**config.mk**
```make
export PLATFORM = ihp-sg13g2
export DESIGN_NAME = pc_sequencer
export DESIGN_NICKNAME = d
export VERILOG_FILES = /design/src/rtl/pc_defs_pkg.sv /design/src/rtl/ras_stack.sv /design/src/rtl/pc_sequencer.sv
export SDC_FILE = /design/constraint.sdc
export NUM_CORES = 1
export LEC_CHECK = 0
export ABC_AREA = 0
export BUFFER_PORTS_ARGS = -buffer_cell sg13g2_buf_2
export CAP_MARGIN = 20
export CORE_ASPECT_RATIO = 0.5
export CORE_MARGIN = 17
export CORE_UTILIZATION = 40
export DETAILED_ROUTE_END_ITERATION = 12
export PLACE_DENSITY = 0.56
export SLEW_MARGIN = 20
export SYNTH_ARGS = -nofsm -noshare
export SYNTH_HDL_FRONTEND = slang
export SYNTH_HIERARCHICAL = 1
export SYNTH_SLANG_ARGS = --single-unit
```
**constraint.sdc**
```tcl
create_clock -name Clock -period 1.6 [get_ports Clock]
set_input_delay 0.16 -clock Clock [delete_from_list [all_inputs] [get_ports Clock]]
set_output_delay 0.16 -clock Clock [all_outputs]
set_load 0.01 [all_outputs]
```
**src/rtl/pc_defs_pkg.sv**
```systemverilog
`default_nettype none
// ============================================================================
//  Module      : pc_defs_pkg
//  Description : Shared next-PC mode encodings. Both the PC sequencer and the
//                control-unit decoder use these so the two sides cannot drift.
//                Codes 5..7 are reserved and behave as HOLD.
//  Revision    : 1.0  initial release
// ============================================================================
package pc_defs_pkg;

    localparam int PC_SRC_W = 3;

    typedef enum logic [PC_SRC_W-1:0] {
        PC_SEQ    = 3'd0,
        PC_BRANCH = 3'd1,
        PC_JUMP   = 3'd2,
        PC_CALL   = 3'd3,
        PC_RET    = 3'd4
    } pc_src_e;

    // True for the five defined modes; anything else is a HOLD.
    function automatic logic pc_src_is_active(input logic [PC_SRC_W-1:0] src);
        return (src <= PC_RET);
    endfunction

endpackage : pc_defs_pkg
`default_nettype wire

```
**src/rtl/ras_stack.sv**
```systemverilog
`default_nettype none
// ============================================================================
//  Module      : ras_stack
//  Description : Circular return-address stack (LIFO).
//                A push while full overwrites the oldest entry and keeps the
//                count saturated. A pop while empty leaves the state untouched.
//                overflow/underflow are same-cycle indications of misuse.
//  Ports       : clk, rst            clock, synchronous active-high reset
//                push, push_data     write an entry
//                pop                 discard the top entry
//                top_data            current top entry (valid when !empty)
//                full, empty         derived from the registered count
//                overflow, underflow push-while-full / pop-while-empty
//  Revision    : 1.0  initial release
// ============================================================================
module ras_stack #(
    parameter int WIDTH     = 8,
    parameter int RAS_DEPTH = 4
) (
    input  logic             clk,
    input  logic             rst,
    input  logic             push,
    input  logic             pop,
    input  logic [WIDTH-1:0] push_data,
    output logic [WIDTH-1:0] top_data,
    output logic             full,
    output logic             empty,
    output logic             overflow,
    output logic             underflow
);

    localparam int PTR_W = $clog2(RAS_DEPTH);
    localparam logic [PTR_W:0] DEPTH_CNT = (PTR_W+1)'(RAS_DEPTH);

    logic [WIDTH-1:0] mem [RAS_DEPTH];
    // wr_ptr is the next free slot; since depth is a power of two the pointer
    // wraps naturally. When full it also addresses the oldest entry, which is
    // exactly the slot an overflowing push must replace.
    logic [PTR_W-1:0] wr_ptr;
    logic [PTR_W:0]   count;

    assign full      = (count == DEPTH_CNT);
    assign empty     = (count == '0);
    assign top_data  = mem[wr_ptr - PTR_W'(1)];
    assign overflow  = push & full;
    assign underflow = pop & empty;

    always_ff @(posedge clk) begin
        if (rst) begin
            wr_ptr <= '0;
            count  <= '0;
        end else if (push) begin
            wr_ptr <= wr_ptr + PTR_W'(1);
            if (!full) begin
                count <= count + (PTR_W+1)'(1);
            end
        end else if (pop && !empty) begin
            wr_ptr <= wr_ptr - PTR_W'(1);
            count  <= count - (PTR_W+1)'(1);
        end
    end

    // Storage carries no reset; only the pointer and count define validity.
    always_ff @(posedge clk) begin
        if (push && !rst) begin
            mem[wr_ptr] <= push_data;
        end
    end

endmodule : ras_stack
`default_nettype wire

```
**src/rtl/pc_sequencer.sv**
```systemverilog
`default_nettype none
// ============================================================================
//  Module      : pc_sequencer
//  Description : Program-counter sequencer: next-PC mux, PC register and a
//                sticky return-stack misuse flag. Return addresses live in
//                ras_stack. One-cycle latency, all outputs registered-state.
//  Ports       : Clock, Reset        clock, synchronous active-high reset
//                PCWrite             update enable (0 = stall everything)
//                PCSrc               next-PC mode (pc_defs_pkg encodings)
//                PCTarget            absolute target or signed branch offset
//                PCOut               current PC
//                RASFull, RASEmpty   stack status
//                RASError            sticky overflow/underflow flag
//  Revision    : 1.0  initial release
// ============================================================================
module pc_sequencer
    import pc_defs_pkg::*;
#(
    parameter int WIDTH        = 8,
    parameter int STEP         = 1,
    parameter int RESET_VECTOR = 0,
    parameter int RAS_DEPTH    = 4
) (
    input  logic                Clock,
    input  logic                Reset,
    input  logic                PCWrite,
    input  logic [PC_SRC_W-1:0] PCSrc,
    input  logic [WIDTH-1:0]    PCTarget,
    output logic [WIDTH-1:0]    PCOut,
    output logic                RASFull,
    output logic                RASEmpty,
    output logic                RASError
);

    localparam logic [WIDTH-1:0] RV   = WIDTH'(RESET_VECTOR);
    localparam logic [WIDTH-1:0] INCR = WIDTH'(STEP);

    logic [WIDTH-1:0] pc;
    logic [WIDTH-1:0] next_pc;
    logic [WIDTH-1:0] seq_addr;
    logic [WIDTH-1:0] top_data;
    logic             push;
    logic             pop;
    logic             stk_full;
    logic             stk_empty;
    logic             overflow;
    logic             underflow;
    logic             error;

    assign seq_addr = pc + INCR;

    // Branch offsets are two's complement, so a plain modulo-2^WIDTH add
    // gives the signed result without explicit sign extension.
    always_comb begin
        next_pc = pc;
        push    = 1'b0;
        pop     = 1'b0;
        case (PCSrc)
            PC_SEQ:    next_pc = seq_addr;
            PC_BRANCH: next_pc = pc + PCTarget;
            PC_JUMP:   next_pc = PCTarget;
            PC_CALL: begin
                next_pc = PCTarget;
                push    = PCWrite;
            end
            PC_RET: begin
                next_pc = stk_empty ? RV : top_data;
                pop     = PCWrite;
            end
            default:   next_pc = pc;
        endcase
    end

    always_ff @(posedge Clock) begin
        if (Reset) begin
            pc    <= RV;
            error <= 1'b0;
        end else if (PCWrite) begin
            pc <= next_pc;
            if (overflow || underflow) begin
                error <= 1'b1;
            end
        end
    end

    ras_stack #(
        .WIDTH     (WIDTH),
        .RAS_DEPTH (RAS_DEPTH)
    ) u_ras (
        .clk       (Clock),
        .rst       (Reset),
        .push      (push),
        .pop       (pop),
        .push_data (seq_addr),
        .top_data  (top_data),
        .full      (stk_full),
        .empty     (stk_empty),
        .overflow  (overflow),
        .underflow (underflow)
    );

    assign PCOut    = pc;
    assign RASFull  = stk_full;
    assign RASEmpty = stk_empty;
    assign RASError = error;

endmodule : pc_sequencer
`default_nettype wire

```
# Yosys cells after proc, flatten, opt, wreduce, memory -nomap -nowiden
# Memory sizes are Yosys's and may differ from the RTL's.
# Index checks and enable logic that the tools add are counted.
dict set report totals {
  ram_bits 32
  mem_count 1
  in_bits 14
  out_inout_bits 11
  reg_bits 14
  word_cells 43
}
dict set report op_classes {
  n_reduce_logical 13
  muxes 11
  addsub 6
  bitwise 2
  n_eq_ne 6
}
# name words word_bits rd rd_ports_with_merged_regs write_ports line
set mem_list {}
lappend mem_list {u_ras.mem 4 8 1 0 1 ras_stack.sv:35} ;# logic [WIDTH-1:0] mem [RAS_DEPTH];
# operator n
set ops {}
lappend ops {{8-bit case mux with 4 select lines} 1}
lappend ops {{3-bit 2-to-1 mux} 3}
lappend ops {{8-bit by 1-bit adder with 8-bit output (second input constant)} 1}
lappend ops {{8-bit adder} 1}
lappend ops {{8-bit 2-to-1 mux} 1}
lappend ops {{3-bit by 2-bit == test with 1-bit output (second input constant)} 2}
lappend ops {{3-bit == test (second input constant)} 2}
lappend ops {{3-bit zero test} 2}
lappend ops {{2-bit AND reduction} 3}
lappend ops {{1-bit 2-to-1 mux} 4}
lappend ops {{2-bit 2-to-1 mux} 2}
lappend ops {{4-bit nonzero test} 1}
lappend ops {{3-bit by 1-bit adder with 3-bit output (second input constant)} 1}
lappend ops {{3-bit by 1-bit == test with 1-bit output (second input constant)} 1}
lappend ops {{3-bit by 1-bit subtractor with 3-bit output (second input constant)} 1}
lappend ops {{2-bit by 1-bit adder with 2-bit output (second input constant)} 1}
lappend ops {{1-bit AND} 2}
lappend ops {{1-bit logical AND} 2}
lappend ops {{1-bit zero test} 2}
lappend ops {{2-bit inequality test (second input constant)} 1}
lappend ops {{2-bit nonzero test} 1}
lappend ops {{2-bit OR reduction} 1}
lappend ops {{2-bit by 1-bit subtractor with 2-bit output (second input constant)} 1}
lappend ops {{1-bit logical OR} 1}

# Longest topological paths before layout
# Gate-level depths: netlist of the first run.
dict set report depth {
  word_depth 5
  mapped_depth 8
  ltp_nobuf 8
}

# By module
# Netlist of the first run, hierarchy kept.
# mod area_per_inst_um2 seq_area_each_um2 cells_per_inst n_inst
set modules_own_cells {}
lappend modules_own_cells {ras_stack 3147.9 1812.6 121 1}
lappend modules_own_cells {pc_sequencer 2135.3 440.9 180 1}

# Least setup slack after synthesis of the first run
# Ideal clock, no wire load.
dict set report synth_path {
  path_type {reg-to-reg}
  startpoint {register pc[1] (netlist: PCOut[1])}
  endpoint {register pc[7] (netlist: PCOut[7])}
  arrival_time_ns 1.164
  setup_time_ns 0.118
  slack_ns 0.318
  t_required_ns 1.482
  stages_incl_launch_ff 8
  path_buffers 1
  synth_period_minus_slack_ns 1.282
  cell_sequence {dfrbpq_1 -> buf_16 -> or2_1 -> a221oi_1 -> nor3_2 -> o21ai_1 -> a21oi_1 -> mux2_1}
}
dict set report synth_via {
  elab_chain_len 2
  word_cells_on_any_way 3
  cone_classes {2 x add/sub; 1 x mux}
}
# item line
set synth_rtl {}
lappend synth_rtl {{start, declared} pc_sequencer.sv:38} ;# logic [WIDTH-1:0] pc;
lappend synth_rtl {{start signal, assigned} pc_sequencer.sv:79} ;# pc <= next_pc;
lappend synth_rtl {{8-bit by 1-bit adder with 8-bit output / 8-bit adder (equally long branches)} {pc_sequencer.sv:50, pc_sequencer.sv:60}}
lappend synth_rtl {{8-bit case mux with 4 select lines (*)} pc_sequencer.sv:58} ;# case (PCSrc)
# Mark *: on every way between the ends. The rest lies on a longest branch, timed or not.
# A chain may end at the register's enable or synchronous reset.

# Final worst setup path of the first run
dict set report layout_path {
  startpoint {register pc[1] (netlist: PCOut[1])}
  endpoint {register pc[4] (netlist: PCOut[4])}
}
dict set report layout_via {
  elab_chain_len 2
  word_cells_on_any_way 3
  cone_classes {2 x add/sub; 1 x mux}
}
# item line
set layout_rtl {}
lappend layout_rtl {{8-bit by 1-bit adder with 8-bit output} pc_sequencer.sv:50} ;# assign seq_addr = pc + INCR;
lappend layout_rtl {{named net seq_addr[4]} pc_sequencer.sv:40} ;# logic [WIDTH-1:0] seq_addr;
lappend layout_rtl {{8-bit case mux with 4 select lines} pc_sequencer.sv:58}
# The timed path passes the listed nets, and every way through them passes these cells.

==> results of run 1 <==
-- metal layers --
layer   global-route usage  part of all wire  vias up
Metal3               0.113              0.53       30
Metal4                   0             0.014        0
Metal5                   0                 0        -
Metal2               0.123              0.46     1040
Metal1                   -                 -     1240
-- registers in the layout, summed over array words and instances, names as in the netlist --
register      flops
u_ras/mem        32
PCOut             8
u_ras/count       3
u_ras/wr_ptr      2
RASError          1
-- report_power, final --
group	switching (W)	internal, W	total, W
clock network	0.000304	0.000417	0.000722
logic	0.000116	0.0000904	0.000207
registers	0.0000192	0.00161	0.00163
total	0.000440	0.00212	0.00256
-- metrics by stage --
step                setup WS (ps)  std cells  cell area (µm²)  utilization
floorplan                     318        345             5600            -
global placement              204        379             5820        0.475
detailed placement            165        379             5820        0.475
CTS                           147        390             6050        0.493
global route                 32.7        390             6050        0.493
finish                        165        390             6050        0.493
-- path summary, 6_finish.rpt --
check	to	cells past startpoint	startpoint
worst max-delay path	PCOut[4]$_SDFFE_PP0P_	7	PCOut[1]$_SDFFE_PP0P_
worst min-delay path	PCOut[4]$_SDFFE_PP0P_	2	PCWrite
worst max register to register	PCOut[4]$_SDFFE_PP0P_	7	PCOut[1]$_SDFFE_PP0P_
worst min register to register	RASError$_SDFFE_PP0P_	2	RASError$_SDFFE_PP0P_
-- final cells by class --
| type | count | area (µm²) | area share |
|---|---|---|---|
| Sequential cell | 46 | 2250 | 0.373 |
| Inverter | 9 | 49.0 | 0.00810 |
| Multi-Input combinational cell | 227 | 2750 | 0.456 |
| Clock inverter | 2 | 10.9 | 0.00180 |
| Timing Repair Buffer | 51 | 432 | 0.0714 |
| Clock buffer | 9 | 212 | 0.0351 |
| Tie cell | 46 | 334 | 0.0552 |
-- Yosys cell counts (all sizes together) (2+ instances only) --
master and instances:
dfrbpq 46, mux2 34, o21ai 22, nor2 21
nand2 18, a21oi 17, buf 17, nor3 14
xnor2 13, nand2b 12, nand3 12, and2 9
inv 9, mux4 8, a22oi 7, or2 7
nor2b 6, a21o 5, or3 5, a221oi 4
and3 4, nor4 3, xor2 3, and4 2
tiehi 2
-- worst max-delay path: cells and delay by family, from the launching register on --
family                    cells  cell delay [ps]
DFF                           1              210
AOI/OAI and AO/OA             3              340
and+or+nand+nor               2              340
buffers and inverters         1              170
xor gates and xnor gates      1              230
-- logic make-up (layout without fill, tap and decap cells) --
logic type,count (synthesis),count (layout),share of synthesized area
xor gates and xnor gates,16,16,0.0440
muxes,42,42,0.174
other,2,46,0.00275
buffers and inverters,26,71,0.0495
DFF,46,46,0.427
and+or+nand+nor,114,114,0.198
AOI/OAI and AO/OA,55,55,0.104
==> flow_summary.toml, run 1 <==
[outcome]
status = "finished clean"

[sta]
hold_slack_ps = 184
worstMarginPinSlew_ps = 293
fmax_mhz = 697
final_hold_viol_count = 0
fin_crit_sh = 0.897
final.setup.tns_ps = 0
rsz0062_at_grt = "no"
fin_skew_ps = 3.43
slew_headroom = 0.883
finalCriticalPeriod_ps = 1430
setup_viol = 0
drv_fanout = 0
drv_slew = 0

[layout]
diodes = 0
fillCellCount = 710
fin_nets = 404
drive_above_1_share = 0.108
area_delta_synth_final_pct = 14.4
final_cell_mix = "46 x dfrbpq_1, 46 x tiehi, 34 x mux2_1"

[route]
viasPerCell = 5.92
post-route-drc-count = 0
metal2_length_um = 4440
drtIter0Drc = 78
dr.pass1.iters = 4
drt_wl_total_um = 9680
dr_wl_metal4_um = 132
vias = 2310
routedWlPerCell_um = 24.8
ant_nets = 0
metal3_length_um = 5110

[global_routing]
grt_max_degree = 9
grt_usage = 0.0589
grt_overflow = 0
grt_pass1_vias = 2484
grt_pass1_wl_um = 15300
antenna_found_initial = 0

[logic_synthesis]
synth_largest_area_cell = "dfrbpq_1"
synth.distinct_cells = 35
syn-cell-area_mm2 = 0.00528
synth_cells = 301
synth_area_leaders = "dfrbpq_1 43%, mux2_1 12%, mux4_1 5.8%"
ys_warn_count = 4
synthFlopType = "dfrbpq_1"
synth_top_area_share = 0.427
ys_seq_elements = 46
avgSynthCellArea_um2 = 17.6
synth.yosys.seq_area_share = 0.427

[power]
power.leakage_nw = 415
ir_drop_mv = 3.13
total_power_w = 0.00256
p_per_area_mw_per_mm2 = 423

[floorplanning]
tapCellCount = 0
start_util = 0.431
ioPinCount = 25
die_y_um = 115
die_area_mm2 = 0.0227
core_mm2 = 0.0123
row_count = 20
die_w_um = 197

[clocking]
cts_inserted_buffers = 9
worstSkewPairLatency_ps = 180
clk_pin_slew_ps = 30
cts_tree = "built"
clockBufferDepth = 2
root_buffer = "buf_8"
post-cts-setup-buffers = 0
postCtsResizedCells = 0
h-tree-depth = 3
clock_sinks = 46
cts_hold_buf = 0

[worst_setup_path]
cp_slowest_cell = "and4_2"
reg2reg_setup_slack_ps = 170
arrival_ps = 1480
cp-start-kind = "register"
crit_type = "reg -> reg"
cp-end-kind = "register"
cp.required_ps = 1640
max_stage_delay_ps = 280
crit_top_cell = "a22oi_1"
path_cells = "buf_1, and4_2, xnor2_1, a22oi_1, a22oi_1, nor3_1, a221oi_1"
path_max_fanout = 7

[placement]
port_buffers = 24
hpwl_um = 7650
place_congestion = 0.436

[flow_run]
maxCapViolCount = 0

[hold_path]
hold_path_class = "in -> reg"
(Power assumes the default switching activity.)
==> run 2, diff against run 1 <==
==> constraint.sdc (replaced) <==
create_clock -name Clock -period 1.6 [get_ports Clock]
set_input_delay 0.08 -clock Clock [delete_from_list [all_inputs] [get_ports Clock]]
set_output_delay 0.08 -clock Clock [all_outputs]
set_load 0.01 [all_outputs]
==> run 2 against run 1 <==
Compared with the run above:
- setup slack gained 93 ps
- core utilization shrank 0.18 points
- largest cell class unchanged
- count of clock-buffer cells in the layout is the same
- hold slack lost 69 ps
- clock power shrank 1%
==> flow_summary.toml, run 2 (synthesized netlist as in run 1, its figures left out) <==
[route]
drtIter0Drc = 168
metal3_length_um = 5020
metal2_length_um = 4730
dr.pass1.iters = 5
dr_wl_metal4_um = 81
post-route-drc-count = 0
viasPerCell = 5.90
drt_wl_total_um = 9830
routedWlPerCell_um = 25.4
ant_nets = 0
vias = 2283

[clocking]
clk_pin_slew_ps = 30
worstSkewPairLatency_ps = 180
cts_tree = "built"
root_buffer = "buf_8"
clockBufferDepth = 2
cts_hold_buf = 0
post-cts-setup-buffers = 0
postCtsResizedCells = 0
cts_inserted_buffers = 9
clock_sinks = 46
h-tree-depth = 3

[global_routing]
grt_pass1_vias = 2495
grt_max_degree = 9
grt_overflow = 0
grt_pass1_wl_um = 15900
grt_usage = 0.0608
antenna_found_initial = 0

[sta]
fmax_mhz = 745
final_hold_viol_count = 0
fin_crit_sh = 0.838
drv_slew = 0
slew_headroom = 0.863
final.setup.tns_ps = 0
rsz0062_at_grt = "no"
drv_fanout = 0
finalCriticalPeriod_ps = 1340
fin_skew_ps = 4.08
worstMarginPinSlew_ps = 343
setup_viol = 0

[placement]
hpwl_um = 7700
port_buffers = 24
post_dp_cell_area_mm2 = 0.00580
place_congestion = 0.436

[hold_path]
hp-start = "PCWrite"
hold_path_class = "in -> reg"
hold_depth = 2

[worst_setup_path]
cp-end-kind = "register"
reg2reg_from = "PCOut[1]$_SDFFE_PP0P_"
cp_slowest_cell = "a221oi_1"
rr_worst_depth = 6
setup.worst_path.start = "PCOut[1]$_SDFFE_PP0P_"
cp.required_ps = 1660
max_stage_delay_ps = 300
path_max_fanout = 6
arrival_ps = 1400
cp-start-kind = "register"
crit_type = "reg -> reg"
path_cells = "or2_1, a221oi_1, nor3_2, o21ai_1, a21oi_1, mux2_1"

[floorplanning]
start_util = 0.431
core_mm2 = 0.0123
die_w_um = 197
row_count = 20
die_area_mm2 = 0.0227
ioPinCount = 25
die_y_um = 115
tapCellCount = 0

[flow_run]
maxCapViolCount = 0

[outcome]
status = "finished clean"

[layout]
largest_register_ffs = 32
fin_nets = 401
drive_above_1_share = 0.114
final_area_mm2 = 0.00602
area_delta_synth_final_pct = 14.0
diodes = 0
final_cell_mix = "46 x dfrbpq_1, 46 x tiehi, 34 x mux2_1"
regMostFlops = "u_ras/mem"

[power]
power.leakage_nw = 416
ir_drop_mv = 5.00
p_per_area_mw_per_mm2 = 424
-- run 2: cell count changes in the layout (fill, tap and decap cells not counted), sizes merged --
cell	before	now
buf	60	57
-- run 2: cell type report --
| type | instances | area, µm² |
|---|---|---|
| clock buffer | 9 | 212 |
| clock inverter | 2 | 10.9 |
| fill | 711 | 6240 |
| inverter | 9 | 49.0 |
| multi-input combinational | 227 | 2750 |
| sequential | 46 | 2250 |
| tie | 46 | 334 |
| timing repair buffer | 48 | 410 |
-- run 2: critical path, delay by kind of cell, from the launching register on --
family / cells / cell delay (ps)
AOI/OAI and AO/OA: 3 / 610
DFF: 1 / 210
muxes: 1 / 150
and+or+nand+nor: 2 / 260
-- run 2: final timing paths --
kind / slack [ps] / to
worst max register to register: 260 / PCOut[7]$_SDFFE_PP0P_
worst min register to register: 320 / u_ras/mem[3][0]$_DFFE_PP_
worst max-delay path: 260 / PCOut[7]$_SDFFE_PP0P_
worst min-delay path: 120 / PCOut[4]$_SDFFE_PP0P_
-- run 2: per-layer routing --
metal   share of wire  vias up  GRT usage
Metal5              0        -          0
Metal4         0.0082        0          0
Metal3           0.51       18      0.113
Metal2           0.48     1031      0.132
Metal1              -     1234          -
-- run 2: per-stage QoR --
step                instances  hold slack, ps  setup slack (ps)  power [W]   util
floorplan                 345             133               318    0.00179      -
global placement          376             282               296    0.00185  0.473
detailed placement        376             303               253    0.00185  0.473
CTS                       387             108               254    0.00257  0.491
global route              387             112               136    0.00264  0.491
finish                    387             116               259    0.00255  0.491
-- run 2: power breakdown --
part / internal [W] / switching, W
clock network: 0.000417 / 0.000297
registers: 0.00161 / 0.0000201
logic: 0.0000901 / 0.000116
==> run 3, diff against run 2 <==
ABC_AREA = 1   (was 0)
clock period = 1.3 ns   (was 1.6 ns; I/O delays follow)
==> run 3 against run 2 <==
Compared with the run above:
- clock skew is 1.3 ps lower
- synthesized cell count is 8.6% higher
- sequential cell count stayed put
- global-route usage is 0.17 points higher
- critical endpoint unchanged
- hold slack worse by 78 ps
- synthesized area is 8.8% lower
- clock power is 25% higher
- register-to-register slack worse by 200 ps
==> flow_summary.toml, run 3 <==
[outcome]
status = "finished clean"

[logic_synthesis]
synth.yosys.seq_area_share = 0.468
synthFlopType = "dfrbpq_1"
synth_xor_area_frac = 0.0422
synth-compound-area-share = 0.189
ys_seq_elements = 46
synth.area.mux_share = 0
synth_largest_area_cell = "dfrbpq_1"
yosys.cell_count.top_type = "nand2_1"
synth_cells = 327
synth.distinct_cells = 30
synth_area_leaders = "dfrbpq_1 47%, nand2_1 10%, o21ai_1 7.7%"
avgSynthCellArea_um2 = 14.7
synthTopCellsByCount = "69 x nand2_1, 46 x dfrbpq_1, 41 x o21ai_1, 34 x inv_1, 22 x a22oi_1"
synth_simple_gate_area_frac = 0.223
synth_top_area_share = 0.468
synth_comb_area_leader = "simple AND/OR/NAND/NOR gates"
syn-cell-area_mm2 = 0.00482
ys_warn_count = 4

[clocking]
h-tree-depth = 3
cts_tree = "built"
cts_inserted_buffers = 9
clk_pin_slew_ps = 30
clockBufferDepth = 2
clock_sinks = 46
root_buffer = "buf_8"
worstSkewPairLatency_ps = 180

[route]
vias = 2404
routedWlPerCell_um = 21.9
post-route-drc-count = 0
ant_nets = 0
drt_wl_total_um = 9470
dr.pass1.iters = 4
viasPerCell = 5.56
drtIter0Drc = 121

[sta]
slew_headroom = 0.841
worstMarginPinSlew_ps = 399
fin_skew_ps = 2.78
fmax_mhz = 804
final_hold_viol_count = 0
fin_crit_sh = 0.956
finalCriticalPeriod_ps = 1240
drv_slew = 0
rsz0062_at_grt = "yes"
setup_viol = 0
drv_fanout = 0

[floorplanning]
die_y_um = 112
ioPinCount = 25
die_area_mm2 = 0.0211
die_w_um = 189
start_util = 0.413
core_mm2 = 0.0117
row_count = 20
tapCellCount = 0

[layout]
drive_above_1_share = 0.192
layout_commonest_cell = "nand2_1"
largest_register_ffs = 32
fin_nets = 446
diodes = 0
final_cell_mix = "65 x nand2_1, 46 x tiehi, 43 x dfrbpq_1"
regMostFlops = "u_ras/mem"
final_area_mm2 = 0.00576
area_delta_synth_final_pct = 19.4

[placement]
place_congestion = 0.436
hpwl_um = 7270
post_dp_cell_area_mm2 = 0.00545
port_buffers = 24

[power]
total_power_w = 0.00328
power.leakage_nw = 392
ir_drop_mv = 10.9
p_per_area_mw_per_mm2 = 570

[worst_setup_path]
setup.worst_path.start = "PCOut[1]$_SDFFE_PP0P_"
reg2reg_from = "PCOut[1]$_SDFFE_PP0P_"
crit_type = "reg -> reg"
cp-end-kind = "register"
cp-start-kind = "register"
path_max_fanout = 4
cp.required_ps = 1350
arrival_ps = 1290
rr_worst_depth = 15

[global_routing]
grt_pass1_wl_um = 14800
antenna_found_initial = 0
grt_max_degree = 9
grt_usage = 0.0625
grt_overflow = 0
grt_pass1_vias = 2458

[hold_path]
hold_depth = 2
hold_path_class = "in -> reg"
hp-start = "Reset"

[flow_run]
maxCapViolCount = 0
==> run 3: worst paths after layout <==
check / slack (ps) / endpoint
worst max register to register: 60 / PCOut[7]$_SDFFE_PP0P_
worst max-delay path: 60 / PCOut[7]$_SDFFE_PP0P_
worst min-delay path: 40 / u_ras/wr_ptr[0]$_SDFFE_PP0P_
worst min register to register: 290 / u_ras/mem[3][4]$_DFFE_PP_
==> run 3: worst max-delay path: stages, from the launching register on <==
cell	delay, ps
dfrbpq_2	210
inv_4	30
nand2_2	50
a21oi_2	90
nand2_2	70
nand3_1	70
nand2_2	70
nand2_2	40
nand2_2	70
nand2_2	40
nand2_2	60
nand2_2	50
nand2_2	50
nand2_2	30
nand3_1	90
a21oi_1	100
==> run 3: cells by family (layout without fill, tap and decap cells) <==
family                 count (synthesis)  after routing
other                                  2             46
flip-flops                            46             46
AO/OA/AOI/OAI                         91             91
buffers and inverters                 46            107
XOR/XNOR                              14             14
AND/OR/NAND/NOR                      128            128
==> run 3: area by class of cell <==
type / instances / area (µm²)
Timing Repair Buffer: 57 / 497
Inverter: 39 / 238
Multi-Input combinational cell: 233 / 2200
Tie cell: 46 / 334
Sequential cell: 46 / 2260
Clock inverter: 2 / 10.9
Fill cell: 714 / 5930
Clock buffer: 9 / 212
==> run 3: metal layers <==
metal	GRT usage	wire, µm
Metal4	0	203
Metal3	0.114	4750
Metal2	0.139	4520
Metal5	0	0
==> run 3: metrics by stage <==
stage	hold WS, ps	setup TNS, ps	setup slack [ps]	std cells	utilization
3_3_place_gp	218	0	55.2	413	0.466
5_1_grt	30.7	-30.5	-30.5	432	0.493
4_1_cts	27.5	0	4.76	425	0.486
2_1_floorplan	118	0	152	371	-
3_5_place_dp	219	0	12.3	413	0.466
6_report	38.0	0	57.0	432	0.493
==> run 3: timing repair <==
action,CTS,global route
pin swaps,0,8
gates resized for setup,0,10
hold buffers,0,0
setup buffers,1,8
setup endpoints to repair,1,15
==> run 3: where the power goes <==
group          internal, W  switching (W)  total, W
Clock             0.000513       0.000379  0.000893
Combinational     0.000116       0.000197  0.000314
Sequential         0.00203      0.0000416   0.00207
Total              0.00266       0.000618   0.00328
